**config.mk**
```make
export PLATFORM = asap7
export DESIGN_NAME = wii_nunchuk_reader
export DESIGN_NICKNAME = d
export VERILOG_FILES = /design/src/rtl/wii_nunchuk_reader.sv
export SDC_FILE = /design/constraint.sdc
export NUM_CORES = 1
export LEC_CHECK = 0
export ABC_AREA = 1
export ABC_CLOCK_PERIOD_IN_PS = 970
export BUFFER_PORTS_ARGS = -buffer_cell BUFx2_ASAP7_75t_R
export CAP_MARGIN = 20
export CORE_MARGIN = 1
export CORE_UTILIZATION = 30
export CORNER = WC
export DETAILED_ROUTE_END_ITERATION = 12
export PLACE_DENSITY = 0.52
export SKIP_CTS_REPAIR_TIMING = 1
export SLEW_MARGIN = 20
export SYNTH_ARGS = -nofsm -noshare
export SYNTH_HDL_FRONTEND = slang
export SYNTH_SLANG_ARGS = --single-unit
```
**constraint.sdc**
```tcl
# times in ps, capacitances in fF
create_clock -name clock -period 970 [get_ports clock]
set_clock_uncertainty 20 [all_clocks]
set_input_delay 194 -clock clock [delete_from_list [all_inputs] [get_ports clock]]
set_output_delay 194 -clock clock [all_outputs]
set_load 2 [all_outputs]
```
**src/rtl/wii_nunchuk_reader.sv**
```systemverilog
// rtl/wii_nunchuk_reader.sv - I2C initiator that initialises and polls a Wii Nunchuk into a 48-bit sample word
module wii_nunchuk_reader #(
    parameter int unsigned CLK_HZ    = 100_000_000,
    parameter int unsigned I2C_HZ    = 100_000,
    parameter logic [6:0]  DEV_ADDR  = 7'h52,
    parameter int unsigned CONV_CYC  = 100_000,
    parameter int unsigned POLL_CYC  = 1_000_000,
    parameter int unsigned RETRY_CYC = 10_000_000
) (
    input  logic        clock,
    input  logic        reset,
    input  logic        sda_in,
    output logic        scl_oe,
    output logic        sda_oe,
    output logic [47:0] wii_data,
    output logic        data_valid,
    output logic        busy,
    output logic        ack_error
);
    localparam int unsigned QTR = CLK_HZ / (4 * I2C_HZ);
    localparam int QW = (QTR > 1) ? $clog2(QTR) : 1;
    localparam logic [QW-1:0] QLAST = QW'(QTR - 1);

    // Bit-level transaction states
    localparam logic [2:0] T_IDLE   = 3'd0;
    localparam logic [2:0] T_START  = 3'd1;
    localparam logic [2:0] T_TXBYTE = 3'd2;
    localparam logic [2:0] T_RXACK  = 3'd3;
    localparam logic [2:0] T_RXBYTE = 3'd4;
    localparam logic [2:0] T_TXACK  = 3'd5;
    localparam logic [2:0] T_STOP   = 3'd6;

    // Sequencer states; the *W states are pure delays with the bus idle
    localparam logic [2:0] Q_INIT1  = 3'd0;
    localparam logic [2:0] Q_INIT2  = 3'd1;
    localparam logic [2:0] Q_CONV   = 3'd2;
    localparam logic [2:0] Q_CONVW  = 3'd3;
    localparam logic [2:0] Q_READ   = 3'd4;
    localparam logic [2:0] Q_POLLW  = 3'd5;
    localparam logic [2:0] Q_RETRYW = 3'd6;

    logic [1:0]    sda_sync;
    logic          sda_s;
    logic [2:0]    tstate;
    logic [2:0]    sstate;
    logic [1:0]    phase;
    logic [QW-1:0] qcnt;
    logic [2:0]    bit_cnt;
    logic [2:0]    byte_idx;
    logic [7:0]    tx_sh;
    logic [47:0]   rx_buf;
    logic          nack_seen;
    logic          issued;
    logic [31:0]   wcnt;
    logic [31:0]   wait_limit;
    logic [7:0]    next_byte;
    logic          qtick;
    logic          unit_end;
    logic          sample;
    logic          stop_end;
    logic          rd_txn;
    logic [2:0]    last_wr_idx;
    logic          go;
    logic          scl_bit_low;

    assign sda_s       = sda_sync[1];
    assign qtick       = (qcnt == QLAST);
    assign unit_end    = qtick && (phase == 2'd3);
    assign sample      = qtick && (phase == 2'd1);
    assign stop_end    = (tstate == T_STOP) && unit_end;
    assign rd_txn      = (sstate == Q_READ);
    assign last_wr_idx = (sstate == Q_CONV) ? 3'd1 : 3'd2;
    assign scl_bit_low = (phase == 2'd0) || (phase == 2'd3);
    assign busy        = (tstate != T_IDLE);
    assign go          = !issued && (tstate == T_IDLE) &&
                         ((sstate == Q_INIT1) || (sstate == Q_INIT2) ||
                          (sstate == Q_CONV)  || (sstate == Q_READ));

    // Two-flop synchronizer for the asynchronous SDA line
    always_ff @(posedge clock) begin
        if (reset) begin
            sda_sync <= 2'b11;
        end else begin
            sda_sync <= {sda_sync[0], sda_in};
        end
    end

    // Data byte that follows byte_idx in the current write transfer
    always_comb begin
        next_byte = 8'h00;
        case (sstate)
            Q_INIT1: next_byte = (byte_idx == 3'd0) ? 8'hF0 : 8'h55;
            Q_INIT2: next_byte = (byte_idx == 3'd0) ? 8'hFB : 8'h00;
            default: next_byte = 8'h00;
        endcase
    end

    // Length of the current idle delay
    always_comb begin
        wait_limit = RETRY_CYC;
        case (sstate)
            Q_CONVW: wait_limit = CONV_CYC;
            Q_POLLW: wait_limit = POLL_CYC;
            default: wait_limit = RETRY_CYC;
        endcase
    end

    // Line drive decode from transaction state and quarter-bit phase
    always_comb begin
        scl_oe = 1'b0;
        sda_oe = 1'b0;
        case (tstate)
            T_START: begin
                scl_oe = (phase == 2'd3);
                sda_oe = (phase >= 2'd2);
            end
            T_TXBYTE: begin
                scl_oe = scl_bit_low;
                sda_oe = ~tx_sh[7];
            end
            T_RXACK, T_RXBYTE: begin
                scl_oe = scl_bit_low;
            end
            T_TXACK: begin
                scl_oe = scl_bit_low;
                sda_oe = (byte_idx != 3'd5);
            end
            T_STOP: begin
                scl_oe = (phase == 2'd0);
                sda_oe = (phase <= 2'd1);
            end
            default: begin
                scl_oe = 1'b0;
                sda_oe = 1'b0;
            end
        endcase
    end

    // Bit engine: quarter timing, shifting, ACK handling and byte sequencing within one transfer
    always_ff @(posedge clock) begin
        if (reset) begin
            tstate    <= T_IDLE;
            phase     <= 2'd0;
            qcnt      <= '0;
            bit_cnt   <= 3'd0;
            byte_idx  <= 3'd0;
            tx_sh     <= 8'h00;
            rx_buf    <= 48'h0;
            nack_seen <= 1'b0;
        end else if (tstate == T_IDLE) begin
            qcnt  <= '0;
            phase <= 2'd0;
            if (go) begin
                tstate    <= T_START;
                tx_sh     <= {DEV_ADDR, rd_txn};
                byte_idx  <= 3'd0;
                bit_cnt   <= 3'd7;
                nack_seen <= 1'b0;
            end
        end else begin
            qcnt <= qtick ? '0 : qcnt + 1'b1;
            if (qtick) begin
                phase <= phase + 2'd1;
            end
            if (sample && (tstate == T_RXACK)) begin
                nack_seen <= sda_s;
            end
            if (sample && (tstate == T_RXBYTE)) begin
                rx_buf <= {rx_buf[46:0], sda_s};
            end
            if (unit_end) begin
                case (tstate)
                    T_START: begin
                        tstate  <= T_TXBYTE;
                        bit_cnt <= 3'd7;
                    end
                    T_TXBYTE: begin
                        if (bit_cnt == 3'd0) begin
                            tstate <= T_RXACK;
                        end else begin
                            bit_cnt <= bit_cnt - 3'd1;
                            tx_sh   <= {tx_sh[6:0], 1'b0};
                        end
                    end
                    T_RXACK: begin
                        if (nack_seen) begin
                            tstate <= T_STOP;
                        end else if (rd_txn) begin
                            tstate  <= T_RXBYTE;
                            bit_cnt <= 3'd7;
                        end else if (byte_idx == last_wr_idx) begin
                            tstate <= T_STOP;
                        end else begin
                            tstate   <= T_TXBYTE;
                            tx_sh    <= next_byte;
                            byte_idx <= byte_idx + 3'd1;
                            bit_cnt  <= 3'd7;
                        end
                    end
                    T_RXBYTE: begin
                        if (bit_cnt == 3'd0) begin
                            tstate <= T_TXACK;
                        end else begin
                            bit_cnt <= bit_cnt - 3'd1;
                        end
                    end
                    T_TXACK: begin
                        if (byte_idx == 3'd5) begin
                            tstate <= T_STOP;
                        end else begin
                            tstate   <= T_RXBYTE;
                            byte_idx <= byte_idx + 3'd1;
                            bit_cnt  <= 3'd7;
                        end
                    end
                    default: begin
                        tstate <= T_IDLE;
                    end
                endcase
            end
        end
    end

    // Sequencer: init writes, conversion trigger, sample read, delays, NACK back-off and commit
    always_ff @(posedge clock) begin
        if (reset) begin
            sstate     <= Q_INIT1;
            issued     <= 1'b0;
            wcnt       <= 32'd0;
            wii_data   <= 48'h0;
            data_valid <= 1'b0;
            ack_error  <= 1'b0;
        end else begin
            data_valid <= 1'b0;
            if (go) begin
                issued <= 1'b1;
            end
            if ((sstate == Q_CONVW) || (sstate == Q_POLLW) || (sstate == Q_RETRYW)) begin
                if (wcnt == wait_limit - 32'd1) begin
                    wcnt <= 32'd0;
                    if (sstate == Q_CONVW) begin
                        sstate <= Q_READ;
                    end else if (sstate == Q_POLLW) begin
                        sstate <= Q_CONV;
                    end else begin
                        sstate <= Q_INIT1;
                    end
                end else begin
                    wcnt <= wcnt + 32'd1;
                end
            end else if (stop_end) begin
                issued <= 1'b0;
                wcnt   <= 32'd0;
                if (nack_seen) begin
                    ack_error <= 1'b1;
                    sstate    <= Q_RETRYW;
                end else if (sstate == Q_INIT1) begin
                    sstate <= Q_INIT2;
                end else if (sstate == Q_INIT2) begin
                    sstate <= Q_CONV;
                end else if (sstate == Q_CONV) begin
                    sstate <= Q_CONVW;
                end else begin
                    wii_data   <= rx_buf;
                    data_valid <= 1'b1;
                    ack_error  <= 1'b0;
                    sstate     <= Q_POLLW;
                end
            end
        end
    end
endmodule

```
### Word-level counts from Yosys, hierarchy flattened

Cells that the tools add are included.

* register bits: 164
* output and inout bits: 53
* logic and storage cells: 169

* add/sub/neg operators: 6
* $lt $le $gt $ge: 2
* eq/ne operators: 33
* multiplexer cells: 65
* bitwise logic cells: 8
* reductions and logical operators: 40

Operators by type and width (number)
* $mux 32: 3
* $mux 3: 31
* $mux 8: 9
* $pmux 24 s2: 1
* $add 32x1->32 const B: 1
* $eq 32x32->1: 1
* $pmux 8 s2: 2
* $sub 32x1->32 const B: 1
* $ne 3x3->1 const B: 8
* $eq 3x3->1 const B: 7
* $reduce_and 7->1: 3
* $pmux 3 s5: 1
* $eq 3x2->1 const B: 4
* $logic_not 3->1: 4
* $pmux 3 s4: 1
* $mux 1: 11
* $reduce_bool 3->1: 3
* $add 8x1->8 const B: 1
* $eq 8x8->1 const B: 1
* $ne 2x2->1 const B: 4
* $not 1->1: 8
* $logic_and 1x1->1: 7
* $eq 3x1->1 const B: 2
* $logic_or 1x1->1: 6
* 27 further kinds: 34

### Logic depth before layout (Yosys ltp)

Gate-level depths: netlist of run 1.

* depth in word-level cells: 9
* mapped depth: 12
* depth with buffers taken out: 11

### Worst setup path after synthesis of run 1

OpenSTA, ideal clock, no wires.

* kind: flip-flop to flip-flop
* start: reg sstate[2]
* end: reg byte_idx[1]
* data arrival time: 496.0 ps
* required time: 920.1 ps
* setup slack: 424.2 ps
* stages on the path, launching flop included: 12
* buffers on the path: 1
* clock period less this slack: 545.8 ps
* cells stage by stage: DFFHQNx1 INVx4 NAND2x1 NOR2x1 INVx1 AO21x2 OAI21x1 INVx1 NOR2x1 BUFx2 AO21x1 AOI21x1

* cells in the longest elaborated chain, start to end: 7
* elaborated cells between the ends (all ways): 14
* those cells by class: 7 x eq/ne; 1 x mux; 6 x reduce/logical

Ends and longest elaborated chain
* start, declared: line 45 `logic [2:0] sstate;`
* start signal, assigned: line 227 `sstate <= Q_INIT1;`
* start signal, assigned: line 242 `sstate <= Q_READ;`
* start signal, assigned: line 244 `sstate <= Q_CONV;`
* parallel branches: the longest is 6 deep, another holds $eq 3x2->1
* $reduce_and 7->1 (no source line) (*)
* end signal, assigned: line 196 `byte_idx <= byte_idx + 3'd1;`
* end signal, assigned: line 212 `byte_idx <= byte_idx + 3'd1;`
* end, declared: line 49 `logic [2:0] byte_idx;`

Mark *: on every way between the ends.
A chain may end at the register's enable or synchronous reset.

### Worst setup path in the final report of run 1

* start: reg sstate[0]
* end: reg wii_data[14]

* cells in the longest elaborated chain, start to end: 5
* elaborated cells between the ends (all ways): 13
* those cells by class: 5 x eq/ne; 4 x bitwise; 4 x reduce/logical

Ends and longest elaborated chain
* $eq 3x2->1 or $eq 3x3->1 (tied branches): line 238 `if ((sstate == Q_CONVW) || (sstate == Q_POLLW) || (sstate == Q_RETRYW)) begin`
* $logic_or 1x1->1 (2 in a row): line 238
* $not 1->1 (no source line)
* $reduce_and 6->1 (no source line) (*)
* end signal, assigned: line 264 `wii_data <= rx_buf;`
* end, declared: line 15 `output logic [47:0] wii_data,`

Every way passes the cells marked *; elsewhere a longest branch is shown, timed or not.

==> results.py, run 1 <==
metrics = {
    "worst_setup_path": {
        "cp_slowest_cell": "DFFHQNx1",
        "critical_path_class": "flop to flop",
        "cpPeakStageDelay_ps": 143,
        "cp-end-kind": "flop",
        "cp.arrival_ps": 823,
        "path_max_fanout": 37,
        "startpoint_type": "flop",
        "crit_chain": "INVx2, NAND3x2, NAND2x2, NOR2x2, INVx4, NOR2x2, NAND2x2, BUFx6f, OAI21x1, AOI21x1",
        "worstPathRequired_ps": 1054,
        "reg2reg_depth": 10,
        "r2r_slack_ps": 231,
    },
    "timing": {
        "rsz0062_at_grt": "false",
        "max_freq_ghz": 1.35,
        "worstMarginPinSlew_ps": 234,
        "setup_viol": 0,
        "slew_viol_final": 0,
        "slew_headroom_pct": 26.7,
        "hold_viol": 0,
        "finalCriticalPeriod_ps": 739,
        "period_share_pct": 76.2,
        "finalSetupTns_ps": 0,
    },
    "placed_design": {
        "placed_area_um2": 133,
        "port_buffers": 55,
        "hpwl_um": 1600,
        "routabilityCongestion": 0.542,
    },
    "floorplan": {
        "start_util_pct": 30.2,
        "dieArea_um2": 511,
        "die_h_um": 22.6,
        "fp.dieW_um": 22.6,
        "fp-row-count": 76,
        "coreArea_um2": 422,
        "io_pins": 56,
    },
    "routing": {
        "wl_m2_um": 1020,
        "wl_per_cell_um": 1.79,
        "viasPerCell": 6.44,
        "dr.pass1.iters": 3,
        "drc": 0,
        "drt_wl_total_um": 2220,
        "antenna_left": 0,
        "drt-initial-drc-count": 151,
        "vias": 7994,
        "m3_length_um": 1050,
        "m4WireLength_um": 112,
    },
    "clocking": {
        "clkSinkCount": 164,
        "numCtsBuffers": 17,
        "cts_tree": "done",
        "cts_buffer_depth": 2,
        "htreeDepth": 4,
        "clkTransAtPathRegs_ps": 25,
        "clkLatencyLatePin_ps": 133,
        "root_buffer": "BUFx4",
    },
    "synthesis": {
        "synth.distinct_cells": 34,
        "synth_area_leaders": "DFFHQNx1 38%, OA21x2 8.5%, AOI21x1 8.2%",
        "yosys_warnings": 1,
        "synth-seq-area-share_pct": 37.5,
        "yosysTopAreaCellShare_pct": 37.5,
        "ys.flop_type": "DFFHQNx1",
        "synth_common_cells": "183 x INVx1, 164 x DFFHQNx1, 106 x OA21x2",
        "syn_avg_cell_area_um2": 0.122,
        "async_flop_share_pct": 0,
        "postSynthCellCount": 1043,
        "syn_nets": 1046,
        "synth_top_area_cell": "DFFHQNx1",
        "yosysMostFrequentCell": "INVx1",
        "ys_seq_elements": 164,
        "synthesis.area_um2": 127,
    },
    "hold_path": {
        "hold_path.class": "flop to flop",
        "hold_depth": 1,
    },
    "grt": {
        "grt_max_degree": 60,
        "gr-usage-all-layers_pct": 5.49,
        "grt_overflow": 0,
        "grt_pass1_vias": 7310,
        "use_m3_pct": 10.3,
        "top_usage_layer": "M2",
        "grt_pass1_wl_um": 3650,
        "m2_usage_pct": 13.4,
        "grt_use_m4_pct": 1.68,
    },
    "final_layout": {
        "nFillCells": 1986,
        "layout.nets": 1080,
        "drive_above_1_share_pct": 23.9,
        "stdcell_area_um2": 139,
        "num_antenna_cells": 0,
        "syn_to_final_growth_pct": 9.19,
    },
    "power_and_ir_drop": {
        "p_leak_nw": 1840,
        "p_per_area_nw_per_um2": 2980,
        "ir_drop_mv": 1.12,
    },
    "status": {
        "status": "finished clean",
    },
    "run": {
        "max_cap_viol_count": 0,
    },
}
==> layer usage <==
layer | up-vias | share of wire [%]
M5 | 0 | 1.8
M2 | 4339 | 46
M1 | 3407 | -
M6 | 0 | 0
M3 | 207 | 47
M7 | - | 0
M4 | 41 | 5.0
==> state kept, by name, indices dropped and copies added (netlist names), 2 cells and up <==
signal / flops
sda_sync: 2
qcnt: 8
wii_data: 48
rx_buf: 48
byte_idx: 3
tx_sh: 8
phase: 2
tstate: 3
wcnt: 32
bit_cnt: 3
sstate: 3
==> stage by stage <==
step                      total power [mW]  worst slack [ps]  utilization [%]  instances  hold WS, ps
after detailed placement             0.273               225             31.4       1208         57.4
after floorplan                      0.264               424                -       1043         47.4
after global routing                 0.429               187             33.0       1242         48.9
final                                0.415               231             33.0       1242         41.6
after CTS                            0.418               222             32.8       1240         49.5
after global placement               0.274               241             31.4       1208         58.2
==> critical path, delay by kind of cell, from the launching register on <==
family / cells / cell delay [ps]
buffers and inverters: 3 / 203
flip-flops: 1 / 143
AO/OA/AOI/OAI: 2 / 55
AND/OR/NAND/NOR: 5 / 272
==> worst paths after layout <==
kind	start	end
setup / recovery	sstate[0]$_SDFFE_PP0P_	wii_data[14]$_SDFFE_PP0P_
hold / removal	sda_sync[0]$_SDFF_PP1_	sda_sync[1]$_SDFF_PP1_
setup reg to reg	sstate[0]$_SDFFE_PP0P_	wii_data[14]$_SDFFE_PP0P_
hold reg to reg	sda_sync[0]$_SDFF_PP1_	sda_sync[1]$_SDFF_PP1_
==> cells in the final DEF, fill, tap and decap left out, types with 2 or more instances in the layout <==
cell type  count
BUFx10        20
AOI21x1       90
XOR2x2        13
BUFx2         58
INVx1        182
OR2x2          7
XNOR2x2        2
NAND2x2        2
OA21x2       106
AND3x1        44
OA211x2        3
NOR2x1        78
INVx3          5
OAI21x1       75
AND4x1         7
OR4x1          4
NAND3x2        2
INVx4          4
OR3x1          7
AOI22x1        3
DFFHQNx1     164
BUFx6f         2
NAND3x1       23
NAND2x1      101
BUFx4f         2
AND2x2        18
BUFx3          5
NOR2x2         2
AO22x1         3
NOR3x1        10
AO21x1        37
==> cell families (layout without fill, tap and decap cells) <==
kind of cell,after synthesis,after routing,synth area share (%)
and+or+nand+nor,305,305,23.5
AOI/OAI and AO/OA,320,320,27.4
xor gates and xnor gates,15,15,1.89
DFF,164,164,37.5
buffers and inverters,239,286,9.75
==> where the power goes <==
part | switching [mW] | total [mW] | internal, mW
Sequential | 0.00522 | 0.175 | 0.169
Clock | 0.0616 | 0.147 | 0.0854
Combinational | 0.0590 | 0.0927 | 0.0324
Total | 0.126 | 0.415 | 0.287
==> area by class of cell <==
cell class	instances	area, um2	share of cell area (%)
inverter	188	8.44	6.07
tap	152	4.43	3.19
timing repair buffer	66	5.47	3.93
clock inverter	7	0.860	0.618
sequential	164	47.8	34.4
multi-input combinational	640	67.2	48.3
clock buffer	25	4.93	3.54
Note: power is estimated with default switching activity, not from simulation.
==> run 2: changes to the inputs <==
Settings changed: ABC_AREA 1 to 0, ABC_CLOCK_PERIOD_IN_PS 970 to 760.
Clock period 970 ps to 760 ps, I/O delays scaled along.
==> run 2 against run 1 <==
Worst setup slack lost 190 ps. Cell area shrank 9.4%. Non-clock buffer count grew 7. First-iteration DRC count grew 41%. Critical path type is now flop to output pin.
==> results.py, run 2 <==
metrics = {
    "floorplan": {
        "io_pins": 56,
        "fp-row-count": 74,
        "fp.dieW_um": 22.2,
        "start_util_pct": 30.4,
        "dieArea_um2": 494,
        "coreArea_um2": 404,
        "die_h_um": 22.2,
    },
    "worst_setup_path": {
        "crit_chain": "AND3x1, INVx1, OA211x2, BUFx2",
        "path_max_fanout": 11,
        "cp_slowest_cell": "DFFHQNx1",
        "cp.arrival_ps": 549,
        "worstPathRequired_ps": 588,
        "cp-end-kind": "output pin",
        "cpPeakStageDelay_ps": 131,
        "critical_path_class": "flop to output pin",
        "startpoint_type": "flop",
    },
    "timing": {
        "period_share_pct": 94.9,
        "rsz0062_at_grt": "false",
        "slew_headroom_pct": 38.6,
        "setup_viol": 0,
        "setup_slack_ps": 39.1,
        "finalCriticalPeriod_ps": 721,
        "max_freq_ghz": 1.39,
        "finalSetupTns_ps": 0,
        "hold_viol": 0,
        "worstMarginPinSlew_ps": 196,
        "slew_viol_final": 0,
    },
    "status": {
        "status": "finished clean",
    },
    "clocking": {
        "cts_tree": "done",
        "numCtsBuffers": 17,
        "clkSinkCount": 164,
        "cts_buffer_depth": 2,
        "htreeDepth": 4,
        "clkLatencyLatePin_ps": 132,
        "clkTransAtPathRegs_ps": 26,
        "root_buffer": "BUFx4",
    },
    "routing": {
        "vias": 7573,
        "wl_m2_um": 998,
        "wl_per_cell_um": 1.98,
        "drc": 0,
        "m3_length_um": 980,
        "drt_wl_total_um": 2170,
        "viasPerCell": 6.89,
        "antenna_left": 0,
        "drt-initial-drc-count": 213,
        "m4WireLength_um": 123,
        "dr.pass1.iters": 6,
    },
    "synthesis": {
        "synth_area_leaders": "DFFHQNx1 39%, OA211x2 10%, NAND2x1 9.8%",
        "synth-seq-area-share_pct": 39.0,
        "ys.flop_type": "DFFHQNx1",
        "syn_avg_cell_area_um2": 0.121,
        "syn_nets": 1014,
        "postSynthCellCount": 1011,
        "yosysTopAreaCellShare_pct": 39.0,
        "yosys_warnings": 1,
        "ys_seq_elements": 164,
        "synth_common_cells": "164 x DFFHQNx1, 139 x INVx1, 138 x NAND2x1",
        "async_flop_share_pct": 0,
        "synth_top_area_cell": "DFFHQNx1",
        "synthesis.area_um2": 123,
        "synth.distinct_cells": 43,
        "yosysMostFrequentCell": "DFFHQNx1",
    },
    "grt": {
        "grt_overflow": 0,
        "grt_pass1_vias": 6890,
        "grt_max_degree": 63,
        "gr-usage-all-layers_pct": 5.45,
        "grt_pass1_wl_um": 3460,
    },
    "final_layout": {
        "post-route-util_pct": 31.2,
        "num_antenna_cells": 0,
        "top_regs": "rx_buf x48, wii_data x48, wcnt x32",
        "final_cell_mix": "164 x DFFHQNx1, 138 x NAND2x1, 138 x INVx1",
        "drive_above_1_share_pct": 31.4,
        "layout.nets": 941,
        "syn_to_final_growth_pct": 2.70,
        "layout_commonest_cell": "DFFHQNx1",
    },
    "power_and_ir_drop": {
        "p_total_mw": 0.489,
        "p_leak_nw": 1720,
        "ir_drop_mv": 1.09,
        "p_per_area_nw_per_um2": 3880,
    },
    "placed_design": {
        "hpwl_um": 1490,
        "port_buffers": 55,
        "dp_slack_ps": 116,
        "routabilityCongestion": 0.544,
    },
    "hold_path": {
        "hold_path.class": "input pin to flop",
    },
    "run": {
        "max_cap_viol_count": 0,
    },
}
[run 2: cell types whose count changed after synthesis, sizes merged, moves of 57 or more]
cell	delta
OA211	+107
BUF	+114
AOI21	-77
OA21	-93
OAI21	-58
NOR2	-57
[run 2: worst paths after layout]
| path | from | endpoint | slack, ps | depth (start not counted) |
|---|---|---|---|---|
| hold reg to reg | sda_sync[0]$_SDFF_PP1_ | sda_sync[1]$_SDFF_PP1_ | 48 | 1 |
| hold / removal | sda_in | sda_sync[0]$_SDFF_PP1_ | 39 | 2 |
| setup reg to reg | qcnt[1]$_SDFF_PP0_ | wii_data[47]$_SDFFE_PP0P_ | 103 | 8 |
| setup / recovery | tstate[0]$_SDFFE_PP0P_ | scl_oe | 39 | 4 |
[run 2: critical path: cells and delay by family, from the launching register on]
family                 cells  cell delay (ps)
flip-flops                 1              131
AO/OA/AOI/OAI              1               80
buffers and inverters      2              107
AND/OR/NAND/NOR            1              102
[run 2: through the flow]
step | hold WS (ps) | instance area [um2] | cells
2_1_floorplan | 47.4 | 123 | 1011
3_3_place_gp | 48.4 | 120 | 1065
3_5_place_dp | 47.8 | 120 | 1065
4_1_cts | 31.5 | 126 | 1097
5_1_grt | 27.5 | 126 | 1099
6_report | 38.8 | 126 | 1099
[run 2: cells by family (layout without fill, tap and decap cells)]
family	count (synthesis)	count (layout)	share of synthesized area, %
buffers and inverters	304	244	15.5
AOI/OAI and AO/OA	200	200	18.9
and+or+nand+nor	328	328	24.7
adders and majority gates	1	1	0.107
DFF	164	164	39.0
xor gates and xnor gates	14	14	1.84
[run 2: final cells by class]
cell class,count,area [um2]
Fill cell,1838,277
Multi-Input combinational cell,543,55.9
Sequential cell,164,47.8
Inverter,139,6.11
Timing Repair Buffer,73,5.88
Tap cell,148,4.32
Clock buffer,19,3.65
Clock inverter,13,2.39
[run 2: layer usage]
metal	GRT usage (%)	vias up	share of wire (%)
M2	13.5	4151	46
M7	0	-	0
M5	1.83	0	3.3
M3	9.90	252	45
M1	-	3122	-
M4	1.61	48	5.7
M6	0	0	0
[run 2: power breakdown]
group / switching (mW) / total [mW] / internal, mW / leakage [nW]
logic: 0.0473 / 0.0884 / 0.0399 / 1200
registers: 0.0107 / 0.228 / 0.216 / 417
clock network: 0.0862 / 0.173 / 0.0871 / 98.3
total: 0.144 / 0.489 / 0.343 / 1720
==> run 3: changes to the inputs <==
Settings changed: ABC_AREA 0 to 1.
==> run 3 against run 2 <==
Sequential share of layout area decreased by 3.6 points. Register-to-register slack improved by 9 ps. Core utilization increased by 1.8 points. Global-route usage increased by 0.12 points. Clock-buffer cell count increased by 6.
==> results.py, run 3 (synthesis results as in run 1) <==
metrics = {
    "timing": {
        "setup_viol": 0,
        "rsz0062_at_grt": "false",
        "finalCriticalPeriod_ps": 654,
        "whs_ps": 40.0,
        "max_freq_ghz": 1.53,
        "hold_viol": 0,
        "slew_viol_final": 0,
        "period_share_pct": 86.0,
        "finalSetupTns_ps": 0,
        "slew_headroom_pct": 35.5,
        "worstMarginPinSlew_ps": 206,
    },
    "floorplan": {
        "io_pins": 56,
        "coreArea_um2": 422,
        "die_h_um": 22.6,
        "fp.dieW_um": 22.6,
        "start_util_pct": 30.2,
        "fp-row-count": 76,
        "dieArea_um2": 511,
    },
    "final_layout": {
        "stdcell_area_um2": 139,
        "final_cell_mix": "182 x INVx1, 164 x DFFHQNx1, 106 x OA21x2",
        "nFillCells": 2021,
        "layout.area.seq_um2": 47.8,
        "syn_to_final_growth_pct": 9.41,
        "multi_input_area_um2": 67.2,
        "drive_above_1_share_pct": 24.1,
        "post-route-util_pct": 33.0,
        "layout.nets": 1085,
        "top_regs": "rx_buf x48, wii_data x48, wcnt x32",
        "layout_commonest_cell": "INVx1",
        "num_antenna_cells": 0,
    },
    "routing": {
        "vias": 8048,
        "antenna_left": 0,
        "viasPerCell": 6.46,
        "m4WireLength_um": 124,
        "wl_m2_um": 1030,
        "drt_wl_total_um": 2260,
        "m3_length_um": 1060,
        "drt-initial-drc-count": 153,
        "drc": 0,
        "wl_per_cell_um": 1.81,
        "dr.pass1.iters": 4,
    },
    "power_and_ir_drop": {
        "power_frac_seq_pct": 41.3,
        "p_per_area_nw_per_um2": 3880,
        "p_total_mw": 0.540,
        "p_int_mw": 0.375,
        "pwr-share-clk_pct": 36.3,
        "ir_drop_mv": 1.93,
        "swShare_pct": 30.3,
        "p_comb_share_pct": 22.4,
        "switchingPower_mw": 0.164,
        "p_leak_nw": 1840,
    },
    "worst_setup_path": {
        "cp_slowest_cell": "DFFHQNx1",
        "cpPeakStageDelay_ps": 117,
        "cp.arrival_ps": 482,
        "critical_path_class": "flop to output pin",
        "path_max_fanout": 8,
        "startpoint_type": "flop",
        "cp-end-kind": "output pin",
        "crit_chain": "NOR2x1, AND2x2, INVx1, OAI22x1, AO22x1, BUFx2",
        "worstPathRequired_ps": 588,
    },
    "grt": {
        "grt_pass1_wl_um": 3690,
        "grt_pass1_vias": 7538,
        "grt_overflow": 0,
        "gr-usage-all-layers_pct": 5.57,
        "grt_max_degree": 49,
    },
    "clocking": {
        "clkTransAtPathRegs_ps": 26,
        "clkLatencyLatePin_ps": 130,
        "clkSinkCount": 164,
        "htreeDepth": 4,
        "cts_buffer_depth": 2,
        "root_buffer": "BUFx4",
        "cts_tree": "done",
        "numCtsBuffers": 17,
    },
    "placed_design": {
        "port_buffers": 55,
        "placed_area_um2": 133,
        "hpwl_um": 1620,
        "routabilityCongestion": 0.557,
    },
    "run": {
        "max_cap_viol_count": 0,
    },
    "status": {
        "status": "finished clean",
    },
    "hold_path": {
        "hold_path.class": "input pin to flop",
    },
}
run 3: power by group through the flow:
stage / clock network, mW / logic, mW / registers, mW
after floorplan: 0 / 0.108 / 0.229
after global placement: 0 / 0.122 / 0.230
after detailed placement: 0 / 0.121 / 0.230
after CTS: 0.200 / 0.122 / 0.223
after global routing: 0.208 / 0.128 / 0.224
final: 0.196 / 0.121 / 0.223
run 3: per-layer routing:
| metal | GRT usage, % | vias to the layer above | part of all wire (%) |
|---|---|---|---|
| M1 | - | 3416 | - |
| M4 | 1.80 | 40 | 5.5 |
| M7 | 0 | - | 0 |
| M2 | 13.4 | 4388 | 46 |
| M6 | 0 | 0 | 0 |
| M5 | 1.28 | 0 | 1.7 |
| M3 | 10.7 | 204 | 47 |
run 3: worst paths after layout:
path                                from  slack [ps]  depth (start not counted)                     end
setup / recovery  tstate[2]$_SDFFE_PP0P_         106                          6                  scl_oe
setup reg to reg  sstate[2]$_SDFFE_PP0P_         111                         11   tx_sh[1]$_SDFFE_PP0P_
hold / removal                    sda_in          40                          2  sda_sync[0]$_SDFF_PP1_
hold reg to reg   sda_sync[0]$_SDFF_PP1_          41                          1  sda_sync[1]$_SDFF_PP1_
run 3: cell type report:
cell class | count | share of cell area (%)
Multi-Input combinational cell | 640 | 48.2
Sequential cell | 164 | 34.3
Inverter | 188 | 6.06
Timing Repair Buffer | 71 | 3.94
Clock buffer | 25 | 3.74
Tap cell | 152 | 3.18
Clock inverter | 6 | 0.586
run 3: critical path: cells and delay by family (launching register included):
kind                   cells  cell delay [ps]
AO/OA/AOI/OAI              2               67
buffers and inverters      2               63
flip-flops                 1              117
AND/OR/NAND/NOR            2              106
run 3: through the flow:
stage          std cells  setup slack, ps
2_1_floorplan       1043              214
3_3_place_gp        1215              129
3_5_place_dp        1215              120
4_1_cts             1246             99.0
5_1_grt             1246             79.2
6_report            1246              106
